--- src/rtl/lsu_mem_adapter_if.sv ---
// rtl/lsu_mem_adapter_if.sv - request/response and memory-port bundle for lsu_mem_adapter
//
// Signals:
//   req_valid_i / req_ready_o   request handshake (pipeline -> adapter)
//   req_we_i, req_size_i, req_unsigned_i, req_addr_i, req_wdata_i  request fields
//   resp_valid_o, resp_rdata_o, misalign_o                        one-cycle response
//   mem_we_o, mem_addr_o, mem_wdata_o, mem_rdata_i                word memory port
// Modports:
//   slave  - the adapter
//   master - the pipeline plus memory environment driving the adapter
interface lsu_mem_adapter_if;
    logic        req_valid_i;
    logic        req_ready_o;
    logic        req_we_i;
    logic [1:0]  req_size_i;
    logic        req_unsigned_i;
    logic [31:0] req_addr_i;
    logic [31:0] req_wdata_i;
    logic        resp_valid_o;
    logic [31:0] resp_rdata_o;
    logic        misalign_o;
    logic        mem_we_o;
    logic [31:0] mem_addr_o;
    logic [31:0] mem_wdata_o;
    logic [31:0] mem_rdata_i;

    modport slave (
        input  req_valid_i, req_we_i, req_size_i, req_unsigned_i, req_addr_i, req_wdata_i,
        input  mem_rdata_i,
        output req_ready_o, resp_valid_o, resp_rdata_o, misalign_o,
        output mem_we_o, mem_addr_o, mem_wdata_o
    );

    modport master (
        output req_valid_i, req_we_i, req_size_i, req_unsigned_i, req_addr_i, req_wdata_i,
        output mem_rdata_i,
        input  req_ready_o, resp_valid_o, resp_rdata_o, misalign_o,
        input  mem_we_o, mem_addr_o, mem_wdata_o
    );
endinterface

--- src/rtl/lsu_mem_adapter.sv ---
// rtl/lsu_mem_adapter.sv - load/store unit to word-wide memory adapter with sub-word merge
//
// Ports:
//   clk_i   clock, all state on rising edge
//   rst_ni  asynchronous active-low reset
//   bus     lsu_mem_adapter_if.slave: request handshake, one-cycle response,
//           word memory port (combinational read, write on falling edge)
// Build option:
//   LSU_MISALIGN_CHECK_EN  when defined, misaligned half/word requests skip memory and
//                          respond with misalign_o=1; otherwise the low address bits
//                          are truncated to natural alignment.
module lsu_mem_adapter (
    input  logic               clk_i,
    input  logic               rst_ni,
    lsu_mem_adapter_if.slave   bus
);
    typedef enum logic [2:0] {S_IDLE, S_LOAD, S_MERGE, S_STORE, S_RESP} state_t;

    state_t      state_q, state_d;
    logic        we_q;
    logic [1:0]  size_q;
    logic        uns_q;
    logic [31:0] addr_q;
    logic [31:0] wdata_q;
    logic [31:0] merge_q;
    logic [31:0] rdata_q;

    logic        req_mis;
    logic        accept;
    logic [1:0]  lane;
    logic [31:0] shifted;
    logic [31:0] load_val;
    logic [3:0]  byte_en;
    logic [31:0] rep;
    logic [31:0] merged;

    assign accept = (state_q == S_IDLE) && bus.req_valid_i;

`ifdef LSU_MISALIGN_CHECK_EN
    logic mis_q;
    assign req_mis = ((bus.req_size_i == 2'b01) && bus.req_addr_i[0]) ||
                     (bus.req_size_i[1] && (bus.req_addr_i[1:0] != 2'b00));
    assign bus.misalign_o = mis_q && (state_q == S_RESP);

    always_ff @(posedge clk_i or negedge rst_ni) begin
        if (!rst_ni) begin
            mis_q <= 1'b0;
        end else if (accept) begin
            mis_q <= req_mis;
        end
    end
`else
    assign req_mis        = 1'b0;
    assign bus.misalign_o = 1'b0;
`endif

    assign bus.mem_addr_o   = {addr_q[31:2], 2'b00};
    assign bus.mem_wdata_o  = merge_q;
    assign bus.resp_rdata_o = rdata_q;

    // Lane masked to natural alignment: only matters when misaligned accesses proceed.
    always_comb begin
        lane    = 2'b00;
        byte_en = 4'b1111;
        rep     = wdata_q;
        case (size_q)
            2'b00: begin
                lane    = addr_q[1:0];
                byte_en = 4'b0001 << lane;
                rep     = {4{wdata_q[7:0]}};
            end
            2'b01: begin
                lane    = {addr_q[1], 1'b0};
                byte_en = 4'b0011 << lane;
                rep     = {2{wdata_q[15:0]}};
            end
            default: begin
                lane    = 2'b00;
                byte_en = 4'b1111;
                rep     = wdata_q;
            end
        endcase
    end

    always_comb begin
        shifted  = bus.mem_rdata_i >> {lane, 3'b000};
        load_val = shifted;
        case (size_q)
            2'b00:   load_val = {{24{~uns_q & shifted[7]}}, shifted[7:0]};
            2'b01:   load_val = {{16{~uns_q & shifted[15]}}, shifted[15:0]};
            default: load_val = shifted;
        endcase
        for (int i = 0; i < 4; i++) begin
            merged[8*i +: 8] = byte_en[i] ? rep[8*i +: 8] : bus.mem_rdata_i[8*i +: 8];
        end
    end

    always_comb begin
        state_d          = state_q;
        bus.req_ready_o  = 1'b0;
        bus.resp_valid_o = 1'b0;
        bus.mem_we_o     = 1'b0;
        case (state_q)
            S_IDLE: begin
                bus.req_ready_o = 1'b1;
                if (bus.req_valid_i) begin
                    if (req_mis)              state_d = S_RESP;
                    else if (!bus.req_we_i)   state_d = S_LOAD;
                    else if (bus.req_size_i[1]) state_d = S_STORE;
                    else                      state_d = S_MERGE;
                end
            end
            S_LOAD:  state_d = S_RESP;
            S_MERGE: state_d = S_STORE;
            S_STORE: begin
                // Decoded from the async-reset state, so reset drops the write at once.
                bus.mem_we_o = 1'b1;
                state_d      = S_RESP;
            end
            S_RESP: begin
                bus.resp_valid_o = 1'b1;
                state_d          = S_IDLE;
            end
            default: state_d = S_IDLE;
        endcase
    end

    always_ff @(posedge clk_i or negedge rst_ni) begin
        if (!rst_ni) begin
            state_q <= S_IDLE;
            we_q    <= 1'b0;
            size_q  <= 2'b00;
            uns_q   <= 1'b0;
            addr_q  <= 32'h0;
            wdata_q <= 32'h0;
            merge_q <= 32'h0;
            rdata_q <= 32'h0;
        end else begin
            state_q <= state_d;
            if (accept) begin
                we_q    <= bus.req_we_i;
                size_q  <= bus.req_size_i;
                uns_q   <= bus.req_unsigned_i;
                addr_q  <= bus.req_addr_i;
                wdata_q <= bus.req_wdata_i;
                // Word stores bypass MERGE, so the store data goes straight to the write register.
                if (bus.req_we_i && bus.req_size_i[1] && !req_mis) begin
                    merge_q <= bus.req_wdata_i;
                end
            end
            if (state_q == S_LOAD) begin
                rdata_q <= load_val;
            end
            if (state_q == S_MERGE) begin
                merge_q <= merged;
            end
        end
    end

    logic unused_we;
    assign unused_we = we_q;
endmodule
--- src/flat_wrapper.sv ---
// flat-port wrapper written by rule: the top's interface ports become plain ports
module lsu_mem_adapter_flat 
  (clk_i, rst_ni, bus_req_valid_i, bus_req_we_i, bus_req_size_i, bus_req_unsigned_i, bus_req_addr_i, bus_req_wdata_i, bus_mem_rdata_i, bus_req_ready_o, bus_resp_valid_o, bus_resp_rdata_o, bus_misalign_o, bus_mem_we_o, bus_mem_addr_o, bus_mem_wdata_o);
  lsu_mem_adapter_if bus_i ();
  input  logic clk_i;
  input  logic rst_ni;
  input wire logic [$bits(bus_i.req_valid_i)-1:0] bus_req_valid_i;
  input wire logic [$bits(bus_i.req_we_i)-1:0] bus_req_we_i;
  input wire logic [$bits(bus_i.req_size_i)-1:0] bus_req_size_i;
  input wire logic [$bits(bus_i.req_unsigned_i)-1:0] bus_req_unsigned_i;
  input wire logic [$bits(bus_i.req_addr_i)-1:0] bus_req_addr_i;
  input wire logic [$bits(bus_i.req_wdata_i)-1:0] bus_req_wdata_i;
  input wire logic [$bits(bus_i.mem_rdata_i)-1:0] bus_mem_rdata_i;
  output wire logic [$bits(bus_i.req_ready_o)-1:0] bus_req_ready_o;
  output wire logic [$bits(bus_i.resp_valid_o)-1:0] bus_resp_valid_o;
  output wire logic [$bits(bus_i.resp_rdata_o)-1:0] bus_resp_rdata_o;
  output wire logic [$bits(bus_i.misalign_o)-1:0] bus_misalign_o;
  output wire logic [$bits(bus_i.mem_we_o)-1:0] bus_mem_we_o;
  output wire logic [$bits(bus_i.mem_addr_o)-1:0] bus_mem_addr_o;
  output wire logic [$bits(bus_i.mem_wdata_o)-1:0] bus_mem_wdata_o;
  assign bus_i.req_valid_i = bus_req_valid_i;
  assign bus_i.req_we_i = bus_req_we_i;
  assign bus_i.req_size_i = bus_req_size_i;
  assign bus_i.req_unsigned_i = bus_req_unsigned_i;
  assign bus_i.req_addr_i = bus_req_addr_i;
  assign bus_i.req_wdata_i = bus_req_wdata_i;
  assign bus_i.mem_rdata_i = bus_mem_rdata_i;
  assign bus_req_ready_o = bus_i.req_ready_o;
  assign bus_resp_valid_o = bus_i.resp_valid_o;
  assign bus_resp_rdata_o = bus_i.resp_rdata_o;
  assign bus_misalign_o = bus_i.misalign_o;
  assign bus_mem_we_o = bus_i.mem_we_o;
  assign bus_mem_addr_o = bus_i.mem_addr_o;
  assign bus_mem_wdata_o = bus_i.mem_wdata_o;
  lsu_mem_adapter u_core (.clk_i(clk_i), .rst_ni(rst_ni), .bus(bus_i));
endmodule
--- config.mk ---
export PLATFORM = ihp-sg13g2
export DESIGN_NAME = lsu_mem_adapter_flat
export DESIGN_NICKNAME = d
export VERILOG_FILES = /design/src/rtl/lsu_mem_adapter_if.sv /design/src/rtl/lsu_mem_adapter.sv /design/src/flat_wrapper.sv
export SDC_FILE = /design/constraint.sdc
export NUM_CORES = 1
export LEC_CHECK = 0
export BUFFER_PORTS_ARGS = -buffer_cell sg13g2_buf_2
export CAP_MARGIN = 0
export CORE_UTILIZATION = 49
export CTS_CLUSTER_SIZE = 6
export DETAILED_ROUTE_END_ITERATION = 16
export GPL_TIMING_DRIVEN = 1
export HOLD_SLACK_MARGIN = 0.06
export PLACE_DENSITY_LB_ADDON = 0.2
export SLEW_MARGIN = 40
export SYNTH_ARGS = -nofsm -noshare
export SYNTH_HDL_FRONTEND = slang
export SYNTH_SLANG_ARGS = --single-unit
--- constraint.sdc ---
create_clock -name clk_i -period 1.15 [get_ports clk_i]
set_clock_uncertainty 0.15 [all_clocks]
set_input_delay 0.115 -clock clk_i [delete_from_list [all_inputs] [get_ports clk_i]]
set_output_delay 0.115 -clock clk_i [all_outputs]
set_load 0.05 [all_outputs]
**Word-level counts from Yosys, hierarchy flattened**

Cells that the tools add are included.

- Output and inout port bits: 100
- Register bits after elaboration: 134

- Bitwise gates (word level): 3
- Reduce and logical (&&, ||, !) cells: 8
- Shift-type cells: 3
- Multiplexer cells: 18
- Eq/ne operators: 6

Operators by type and width:

| kind | number |
|---|---|
| 32-bit one-hot mux with 2 select lines | 2 |
| 32-bit two-way mux | 3 |
| 8-bit two-way mux | 4 |
| 32-bit by 5-bit right shift with 32-bit output | 1 |
| 3-bit one-hot mux with 3 select lines | 1 |
| 4-bit one-hot mux with 2 select lines | 1 |
| 3-bit by 2-bit == test with 1-bit output (second input constant) | 2 |
| 3-bit two-way mux | 2 |
| 1-bit two-way mux | 4 |
| 2-bit one-hot mux with 2 select lines | 1 |
| 2-bit nonzero test | 2 |
| 1-bit by 2-bit left shift with 4-bit output (first input constant) | 1 |
| 2-bit by 2-bit left shift with 4-bit output (first input constant) | 1 |
| 3-bit by 1-bit == test with 1-bit output (second input constant) | 1 |
| 3-bit == test (second input constant) | 1 |
| 3-bit zero test | 1 |
| 1-bit AND | 2 |
| 2-bit by 1-bit == test with 1-bit output (second input constant) | 1 |
| 1-bit logical AND | 2 |
| 2-bit zero test | 1 |
| 2-bit != test (second input constant) | 1 |
| 2-bit AND reduction | 1 |
| 2-bit OR reduction | 1 |
| 1-bit NOT | 1 |

**Logic depth before layout (Yosys ltp)**

Gate-level depths: netlist (run 1).

- Depth in word-level cells: 5
- Gate-level depth with buffers: 9
- Depth with buffers taken out: 5

**Worst setup path before layout (run 1)**

Ideal clock, no wire load.

- Kind: register -> register
- From: reg u_core.state_q[1]
- To: reg u_core.merge_q[7] (netlist: u_core.bus.mem_wdata_o[7])
- Buffers on the path: 3
- Library setup time: 122 ps
- Cell stages (with the launch flop): 8
- Arrival time: 1222 ps
- Setup slack: -343 ps
- Cells stage by stage: dfrbpq_1 buf_4 nor3_2 nand4_1 buf_4 buf_8 mux2_1 mux2_1

- Longest elaborated chain between the ends: 4

RTL lines:

| what | line | RTL |
|---|---|---|
| start, declared | lsu_mem_adapter.sv:19 | `state_t state_q, state_d;` |
| start signal, assigned | lsu_mem_adapter.sv:139 | `state_q <= state_d;` |
| 3-bit zero test | lsu_mem_adapter.sv:37 | `assign accept = (state_q == S_IDLE) && bus.req_valid_i;` |
| 1-bit logical AND | lsu_mem_adapter.sv:37 |  |
| 2-bit nonzero test (no line) | -- |  |
| 2-bit AND reduction (no line) | -- |  |
| end signal, assigned | lsu_mem_adapter.sv:148 | `merge_q <= bus.req_wdata_i;` |
| end signal, assigned | lsu_mem_adapter.sv:155 | `merge_q <= merged;` |
| end, declared | lsu_mem_adapter.sv:25 | `logic [31:0] merge_q;` |

Several ways; a longest one is shown, not always the timed one.
A chain may end at the register's enable or synchronous reset.

**Worst setup path in the final report (run 1)**

- From: reg u_core.size_q[0]
- To: reg u_core.rdata_q[13] (netlist: u_core.bus.resp_rdata_o[13])

- Longest elaborated chain between the ends: 5

RTL lines:

| what | line | RTL |
|---|---|---|
| start, declared | lsu_mem_adapter.sv:21 | `logic [1:0] size_q;` |
| start signal, assigned | lsu_mem_adapter.sv:142 | `size_q <= bus.req_size_i;` |
| 2-bit by 1-bit == test with 1-bit output or 2-bit zero test (tied branches) | lsu_mem_adapter.sv:66, lsu_mem_adapter.sv:88 |  |
| 2-bit one-hot mux with 2 select lines | lsu_mem_adapter.sv:66 | `case (size_q)` |
| 32-bit by 5-bit right shift with 32-bit output | lsu_mem_adapter.sv:86 | `shifted = bus.mem_rdata_i >> {lane, 3'b000};` |
| 1-bit AND | lsu_mem_adapter.sv:89 | `2'b00: load_val = {{24{~uns_q & shifted[7]}}, shifted[7:0]};` |
| 32-bit one-hot mux with 2 select lines * | lsu_mem_adapter.sv:88 | `case (size_q)` |
| end signal, assigned | lsu_mem_adapter.sv:152 | `rdata_q <= load_val;` |
| end, declared | lsu_mem_adapter.sv:26 | `logic [31:0] rdata_q;` |

Every way passes the cells marked *; elsewhere a longest branch is shown, timed or not.

==> run_summary.xml, run 1 <==
<?xml version="1.0" encoding="UTF-8"?>
<metrics>
  <group name="power_and_ir_drop">
    <metric name="power.total" unit="W">0.03144</metric>
    <metric name="power_per_cell_area" unit="mW/mm2">1523</metric>
    <metric name="share_comb_of_total_power" unit="%">47.3</metric>
    <metric name="internal_power" unit="W">0.02074</metric>
    <metric name="swShare" unit="%">34.01</metric>
    <metric name="cellLeakagePower" unit="nW">573.4</metric>
    <metric name="clkPwrFrac" unit="%">18.8</metric>
    <metric name="pwr-share-seq" unit="%">33.9</metric>
    <metric name="total_switching_power" unit="W">0.01069</metric>
    <metric name="ir_worst_vdd" unit="mV">31.75</metric>
  </group>
  <group name="layout">
    <metric name="final_design_area_no_fill" unit="mm2">0.02064</metric>
    <metric name="fillerInstances" unit="">922</metric>
    <metric name="syn_to_final_growth" unit="%">57.50</metric>
    <metric name="insertedDiodeCount" unit="">0</metric>
    <metric name="finalNetCount" unit="">1280</metric>
    <metric name="post_route_cells_drive_above_1_share" unit="%">36.07</metric>
  </group>
  <group name="worst_setup_path">
    <metric name="ff2ff_setup_slack" unit="ps">-200</metric>
    <metric name="critPathCaptureType" unit="">register</metric>
    <metric name="timing.rr.end" unit="">u_core.bus.resp_rdata_o[13]</metric>
    <metric name="crit-reg2reg-launch" unit="">u_core.size_q[0]</metric>
    <metric name="crit_required" unit="ps">1230</metric>
    <metric name="critical_path.slowest_cell" unit="">dfrbpq_2</metric>
    <metric name="worstPathArrival" unit="ps">1430</metric>
    <metric name="critPathLaunch" unit="">u_core.size_q[0]</metric>
    <metric name="worst_path_dominant_cell_family" unit="">compound AO/OA/AOI/OAI gates</metric>
    <metric name="critical_path.endpoint" unit="">u_core.bus.resp_rdata_o[13]</metric>
    <metric name="crit_path_cell_trace" unit="">nand2b_2 -&gt; mux2_1 -&gt; a221oi_1 -&gt; buf_4 -&gt; a21oi_2 -&gt; a22oi_1</metric>
    <metric name="crit_type" unit="">register to register</metric>
    <metric name="cpPeakStageDelay" unit="ps">180</metric>
    <metric name="worstSetupStartpointType" unit="">register</metric>
    <metric name="worstRegToRegCells" unit="">6</metric>
    <metric name="cp_num_buf_inv" unit="">1</metric>
    <metric name="path_max_fanout" unit="">8</metric>
    <metric name="crit_cells" unit="">6</metric>
  </group>
  <group name="placed_design">
    <metric name="place_ws" unit="ps">-213.1</metric>
    <metric name="place.gp.congestion" unit="">0.5947</metric>
    <metric name="detailed_place_hpwl" unit="um">26380</metric>
    <metric name="count_of_port_buffers_added_during_placement" unit="">199</metric>
    <metric name="place_area" unit="mm2">0.01607</metric>
  </group>
  <group name="timing">
    <metric name="timing.final.hold_violations" unit="">0</metric>
    <metric name="setup_violations" unit="">132</metric>
    <metric name="whs" unit="ps">131.7</metric>
    <metric name="layout_min_cycle_time" unit="ps">1355</metric>
    <metric name="grt_setup_unrepaired" unit="">yes</metric>
    <metric name="achievable-frequency" unit="MHz">738.0</metric>
    <metric name="final_min_period_over_clock_period" unit="%">117.8</metric>
    <metric name="final_worst_setup_slack" unit="ps">-205.0</metric>
    <metric name="tightestPinTransition" unit="ps">249.9</metric>
    <metric name="fin_tns_setup" unit="ps">-12220</metric>
    <metric name="maxSlewViolCount" unit="">0</metric>
    <metric name="timing.slew.headroom" unit="%">90.03</metric>
    <metric name="max_fanout_violation_count" unit="">1</metric>
  </group>
  <group name="global_routing">
    <metric name="first_global_vias" unit="">7340</metric>
    <metric name="grt.total_usage" unit="%">12.70</metric>
    <metric name="antenna_found_initial" unit="">0</metric>
    <metric name="grtUsagemetal3" unit="%">19.49</metric>
    <metric name="layer_with_the_highest_usage" unit="">Metal2</metric>
    <metric name="global_route.usage.metal2" unit="%">31.80</metric>
    <metric name="grt.overflow.total" unit="">0</metric>
    <metric name="maximum_number_of_pins_on_one_net_before_global_route_repair" unit="">17</metric>
    <metric name="grt.metal4_usage" unit="%">0.8977</metric>
    <metric name="grt_first_pass_wirelength" unit="um">56220</metric>
  </group>
  <group name="floorplanning">
    <metric name="design.core.area" unit="mm2">0.02591</metric>
    <metric name="floorplan.initialDensity" unit="%">50.57</metric>
    <metric name="placementRows" unit="">42</metric>
    <metric name="die_h" unit="um">198.5</metric>
    <metric name="io_pins" unit="">203</metric>
    <metric name="tap_cells" unit="">0</metric>
    <metric name="floorplan.die_area" unit="mm2">0.03941</metric>
    <metric name="die_w" unit="um">198.5</metric>
  </group>
  <group name="clocking">
    <metric name="cts.root.buffer_cell" unit="">buf_8</metric>
    <metric name="path_clk_slew" unit="ps">20</metric>
    <metric name="clockBufferDepth" unit="">3</metric>
    <metric name="htree_num_levels" unit="">5</metric>
    <metric name="numClockSinks" unit="">134</metric>
    <metric name="cts_tree" unit="">built</metric>
    <metric name="clock_latency" unit="ps">370</metric>
    <metric name="cts_inserted_buffers" unit="">49</metric>
  </group>
  <group name="drt">
    <metric name="antenna_violating_nets_post_route" unit="">0</metric>
    <metric name="routed_wirelength" unit="um">38640</metric>
    <metric name="detail_route.first_pass.iterations" unit="">4</metric>
    <metric name="dr.first_iter.drc_count" unit="">457</metric>
    <metric name="via_count" unit="">7196</metric>
    <metric name="wire_length_per_cell_after_detailed_routing" unit="um">32.72</metric>
    <metric name="post-route-drc-count" unit="">0</metric>
    <metric name="drt-vias-per-instance" unit="">6.093</metric>
  </group>
  <group name="synthesis">
    <metric name="synth.yosys.seq_area_share" unit="%">50.10</metric>
    <metric name="synthCells" unit="">718</metric>
    <metric name="synth.ff_latch_count" unit="">134</metric>
    <metric name="synth.distinct_cells" unit="">27</metric>
    <metric name="synthesis.yosys.warnings" unit="">1</metric>
    <metric name="syn_area_per_cell" unit="um2">18.25</metric>
    <metric name="netlist_area" unit="mm2">0.01310</metric>
  </group>
  <group name="min_path">
    <metric name="worst_hold_path_type" unit="">input pin to register</metric>
  </group>
  <group name="outcome">
    <metric name="outcome" unit="">finished with violations</metric>
    <metric name="violations" unit="">max-fanout violations, negative setup slack</metric>
  </group>
  <group name="run">
    <metric name="max-cap-violations" unit="">0</metric>
  </group>
</metrics>
[worst min-delay path, stage by stage]
cell	delay, ps
buf_2	90
inv_1	50
a221oi_1	80
buf_4	110
o21ai_1	130
nor3_2	50
[how the worst min path moves through the flow]
stage,startpoint,slack (ps),cells past startpoint,end
2_1_floorplan,rst_ni,60,0,u_core.addr_q[0]
3_3_place_gp,u_core.bus.resp_rdata_o[13],140,2,u_core.bus.resp_rdata_o[13]
3_5_place_dp,u_core.bus.resp_rdata_o[9],140,2,u_core.bus.resp_rdata_o[9]
4_1_cts,bus_mem_rdata_i[15],80,6,u_core.bus.resp_rdata_o[23]
5_1_grt,bus_req_addr_i[4],110,3,u_core.addr_q[4]
6_report,bus_mem_rdata_i[15],130,6,u_core.bus.resp_rdata_o[19]
[cells by family (layout without fill, tap and decap cells)]
| family | Yosys count | count (layout) | synth area share, % |
|---|---|---|---|
| AO/OA/AOI/OAI | 101 | 101 | 7.295 |
| AND/OR/NAND/NOR | 227 | 227 | 14.28 |
| multiplexers | 145 | 145 | 21.14 |
| other | 1 | 3 | 0.05539 |
| flip-flops | 134 | 134 | 50.10 |
| buffers and inverters | 110 | 571 | 7.131 |
[routing by layer]
| metal | vias up | wire length, um |
|---|---|---|
| Metal5 | - | 0 |
| Metal4 | 0 | 1930 |
| Metal3 | 291 | 16500 |
| Metal2 | 3423 | 20210 |
| Metal1 | 3482 | - |
[placed cells by master, fill, tap and decap left out, types with 2 or more instances in the layout]
cell type | synthesis | layout
or2_1 | 2 | 2
a21oi_1 | 36 | 27
a21oi_2 | 2 | 11
nor4_2 | 0 | 2
nor2_2 | 1 | 10
dlygate4sd3_1 | 0 | 103
nand2_1 | 70 | 56
and2_1 | 18 | 16
buf_8 | 4 | 75
nand2b_1 | 16 | 15
o21ai_1 | 52 | 52
mux4_1 | 7 | 7
buf_2 | 16 | 237
tielo | 1 | 3
buf_16 | 0 | 36
inv_1 | 17 | 23
dfrbpq_1 | 134 | 128
nand2_2 | 0 | 14
a221oi_1 | 2 | 2
mux2_1 | 138 | 138
nor2_1 | 42 | 33
buf_1 | 63 | 86
nand3_1 | 40 | 40
a22oi_1 | 8 | 8
nor2b_2 | 0 | 2
and2_2 | 0 | 2
nor3_2 | 1 | 19
dfrbpq_2 | 0 | 6
buf_4 | 10 | 11
nor3_1 | 31 | 13
[registers in the layout, summed over array words and instances (netlist names)]
register / cells
u_core.bus.resp_rdata_o: 32
u_core.wdata_q: 32
u_core.bus.mem_wdata_o: 32
u_core.uns_q: 1
u_core.addr_q: 32
u_core.size_q: 2
u_core.state_q: 3
[stage by stage]
stage / cells / util (%)
4_1_cts: 1172 / 77.94
6_report: 1181 / 79.66
3_5_place_dp: 987 / 62.02
2_1_floorplan: 720 / -
5_1_grt: 1181 / 79.66
3_3_place_gp: 986 / 61.99
[what timing repair did]
action | CTS | global route
resized for setup | 78 | 65
setup buffers | 27 | 15
setup endpoints to repair | 133 | 135
endpoints found under the hold margin | 140 | 0
hold buffers | 103 | 0
pin swaps | 18 | 37
[cells in the mapped netlist, drive strengths merged]
| cell type | instances | area share (%) |
|---|---|---|
| nand2 | 70 | 3.9 |
| nor3 | 32 | 2.3 |
| nor4 | 2 | 0.17 |
| and2 | 18 | 1.2 |
| mux2 | 138 | 19 |
| a221oi | 2 | 0.22 |
| inv | 17 | 0.71 |
| buf | 93 | 6.4 |
| a21oi | 38 | 2.7 |
| mux4 | 7 | 2.0 |
| a22oi | 8 | 0.66 |
| dfrbpq | 134 | 50 |
| nor2 | 43 | 2.4 |
| tielo | 1 | 0.055 |
| nand4 | 1 | 0.083 |
| nand3 | 40 | 2.8 |
| or2 | 2 | 0.14 |
| a21o | 1 | 0.097 |
| nor2b | 3 | 0.21 |
| o21ai | 52 | 3.6 |
| nand2b | 16 | 1.1 |
[area by class of cell]
| class | count | area, um2 | share of cell area (%) |
|---|---|---|---|
| Clock inverter | 6 | 32.66 | 0.1582 |
| Sequential cell | 134 | 6575 | 31.86 |
| Multi-Input combinational cell | 473 | 5899 | 28.58 |
| Timing Repair Buffer | 499 | 6514 | 31.56 |
| Inverter | 17 | 92.53 | 0.4484 |
| Tie cell | 3 | 21.77 | 0.1055 |
| Clock buffer | 49 | 1504 | 7.288 |
[power by group through the flow]
stage          clock [W]  sequential, W  combinational, W
2_1_floorplan          0         0.0120           0.00712
3_3_place_gp           0         0.0105            0.0122
3_5_place_dp           0         0.0106            0.0125
4_1_cts          0.00591         0.0106            0.0139
5_1_grt          0.00616         0.0108            0.0156
6_report         0.00591         0.0107            0.0149
No activity file was read; power rests on OpenSTA's default activity.
==> run 2, diff against run 1 <==
Settings changed: CORE_UTILIZATION 49 to 50, CTS_BUF_LIST set to sg13g2_buf_8.
==> run_summary.xml, run 2 (synthesis gave the netlist of run 1 again) <==
<?xml version="1.0" encoding="UTF-8"?>
<metrics>
  <group name="floorplanning">
    <metric name="tap_cells" unit="">0</metric>
    <metric name="die_w" unit="um">196.9</metric>
    <metric name="floorplan.initialDensity" unit="%">51.18</metric>
    <metric name="die_h" unit="um">196.9</metric>
    <metric name="floorplan.die_area" unit="mm2">0.03876</metric>
    <metric name="io_pins" unit="">203</metric>
    <metric name="placementRows" unit="">42</metric>
    <metric name="design.core.area" unit="mm2">0.02560</metric>
  </group>
  <group name="clocking">
    <metric name="path_clk_slew" unit="ps">30</metric>
    <metric name="cts_inserted_buffers" unit="">49</metric>
    <metric name="cts_tree" unit="">built</metric>
    <metric name="clockBufferDepth" unit="">3</metric>
    <metric name="clock_latency" unit="ps">310</metric>
    <metric name="htree_num_levels" unit="">5</metric>
    <metric name="numClockSinks" unit="">134</metric>
    <metric name="cts.root.buffer_cell" unit="">buf_8</metric>
  </group>
  <group name="drt">
    <metric name="dr.first_iter.drc_count" unit="">558</metric>
    <metric name="routed_wirelength" unit="um">38690</metric>
    <metric name="dr_wl_metal4" unit="um">2013</metric>
    <metric name="wl_metal2" unit="um">20180</metric>
    <metric name="dr_wl_metal3" unit="um">16380</metric>
    <metric name="post-route-drc-count" unit="">0</metric>
    <metric name="detail_route.first_pass.iterations" unit="">5</metric>
    <metric name="wire_length_per_cell_after_detailed_routing" unit="um">33.53</metric>
    <metric name="via_count" unit="">7120</metric>
    <metric name="antenna_violating_nets_post_route" unit="">0</metric>
    <metric name="drt-vias-per-instance" unit="">6.170</metric>
  </group>
  <group name="min_path">
    <metric name="worst_hold_path_type" unit="">input pin to register</metric>
    <metric name="hold_depth" unit="">6</metric>
    <metric name="hold_path_startpoint" unit="">bus_mem_rdata_i[31]</metric>
  </group>
  <group name="timing">
    <metric name="maxSlewViolCount" unit="">0</metric>
    <metric name="layout_min_cycle_time" unit="ps">1333</metric>
    <metric name="timing.slew.headroom" unit="%">88.84</metric>
    <metric name="whs" unit="ps">104.4</metric>
    <metric name="setup_violations" unit="">132</metric>
    <metric name="achievable-frequency" unit="MHz">750.3</metric>
    <metric name="max_fanout_violation_count" unit="">1</metric>
    <metric name="final_worst_setup_slack" unit="ps">-182.9</metric>
    <metric name="final_min_period_over_clock_period" unit="%">115.9</metric>
    <metric name="timing.final.hold_violations" unit="">0</metric>
    <metric name="grt_setup_unrepaired" unit="">yes</metric>
    <metric name="tightestPinTransition" unit="ps">279.9</metric>
  </group>
  <group name="run">
    <metric name="max-cap-violations" unit="">0</metric>
  </group>
  <group name="power_and_ir_drop">
    <metric name="ir_worst_vdd" unit="mV">23.70</metric>
    <metric name="cellLeakagePower" unit="nW">573.5</metric>
    <metric name="power_per_cell_area" unit="mW/mm2">1492</metric>
  </group>
  <group name="placed_design">
    <metric name="detailed_place_hpwl" unit="um">26430</metric>
    <metric name="place_ws" unit="ps">-173.8</metric>
    <metric name="count_of_port_buffers_added_during_placement" unit="">199</metric>
    <metric name="place.gp.congestion" unit="">0.6254</metric>
  </group>
  <group name="worst_setup_path">
    <metric name="crit-reg2reg-launch" unit="">u_core.size_q[0]</metric>
    <metric name="critPathCaptureType" unit="">register</metric>
    <metric name="worstSetupStartpointType" unit="">register</metric>
    <metric name="crit_type" unit="">register to register</metric>
    <metric name="critPathLaunch" unit="">u_core.size_q[0]</metric>
    <metric name="worstRegToRegCells" unit="">7</metric>
    <metric name="worstPathArrival" unit="ps">1350</metric>
    <metric name="path_max_fanout" unit="">7</metric>
    <metric name="crit_required" unit="ps">1170</metric>
  </group>
  <group name="outcome">
    <metric name="outcome" unit="">finished with violations</metric>
    <metric name="violations" unit="">max-fanout violations, negative setup slack</metric>
  </group>
  <group name="layout">
    <metric name="insertedDiodeCount" unit="">0</metric>
    <metric name="finalNetCount" unit="">1253</metric>
    <metric name="syn_to_final_growth" unit="%">53.56</metric>
    <metric name="fillerInstances" unit="">932</metric>
    <metric name="final_common_cell" unit="">buf_2</metric>
    <metric name="post_route_cells_drive_above_1_share" unit="%">35.88</metric>
    <metric name="most-common-layout-cells" unit="">buf_2, mux2_1, dfrbpq_1</metric>
  </group>
  <group name="global_routing">
    <metric name="grt.total_usage" unit="%">12.68</metric>
    <metric name="first_global_vias" unit="">7205</metric>
    <metric name="maximum_number_of_pins_on_one_net_before_global_route_repair" unit="">17</metric>
    <metric name="grt.overflow.total" unit="">0</metric>
    <metric name="antenna_found_initial" unit="">0</metric>
    <metric name="grt_first_pass_wirelength" unit="um">55040</metric>
  </group>
</metrics>
-- run 2: changes by cell type in the layout (fill, tap and decap cells not counted), moves of 4 or more --
| cell | delta |
|---|---|
| buf_1 | -21 |
| buf_16 | -13 |
| buf_8 | +13 |
| a21oi_1 | +5 |
| a21oi_2 | -5 |
| buf_2 | -5 |
| nor3_1 | -4 |
| nor3_2 | +4 |
-- run 2: power breakdown --
group	internal [W]	total, W	switching, W
Clock	0.00313	0.00480	0.00167
Combinational	0.00686	0.0145	0.00764
Sequential	0.00961	0.0107	0.00111
Total	0.0196	0.0300	0.0104
-- run 2: worst paths after layout --
kind / end / slack, ps
worst max register to register: u_core.bus.resp_rdata_o[23] / -180
worst min-delay path: u_core.bus.mem_wdata_o[31] / 100
worst max-delay path: u_core.bus.resp_rdata_o[23] / -180
worst min register to register: u_core.bus.resp_rdata_o[15] / 150
min in group asynchronous: u_core.addr_q[29] / 340
max in group asynchronous: u_core.bus.mem_wdata_o[13] / 160
-- run 2: per-stage QoR --
stage               util, %  cells  power [W]  setup TNS, ps  cell area (um2)
global placement      62.22    976    0.02267          -4727            15930
finish                78.59   1154    0.03002         -12500            20120
detailed placement    62.22    976    0.02292          -6163            15930
global route          78.59   1154    0.03120         -18130            20120
CTS                   74.89   1139    0.02838          -7738            19170
floorplan                 -    720    0.01914         -26400            13420
-- run 2: critical path: stages, from the launching register on --
cell	delay (ps)
dfrbpq_1	180
nand2b_2	110
mux2_1	160
a221oi_1	170
buf_4	180
buf_2	120
nor4_2	40
nor3_1	90
-- run 2: timing repair --
action,in CTS,in global routing
hold endpoints to repair,126,0
setup endpoints to repair,67,131
gates cloned,0,0
hold buffers,101,0
setup buffers,9,17
pin swaps,5,7
gates resized for setup,54,85
-- run 2: area by class of cell --
| type | instances | area [um2] | share of cell area, % |
|---|---|---|---|
| multi-input cells | 473 | 5884 | 29.24 |
| repair buffers | 472 | 6363 | 31.62 |
| flip-flops and latches | 134 | 6572 | 32.66 |
| inverters | 17 | 92.53 | 0.4599 |
| tie cells | 3 | 21.77 | 0.1082 |
| clock inverters | 6 | 32.66 | 0.1623 |
| clock buffers | 49 | 1156 | 5.744 |
-- run 2: metal layers --
metal / vias to the layer above / GRT usage, % / share of wire (%)
Metal4: 18 / 0.6990 / 5.2
Metal1: 3440 / - / -
Metal3: 296 / 19.70 / 42
Metal5: - / 0 / 0.29
Metal2: 3366 / 31.72 / 52
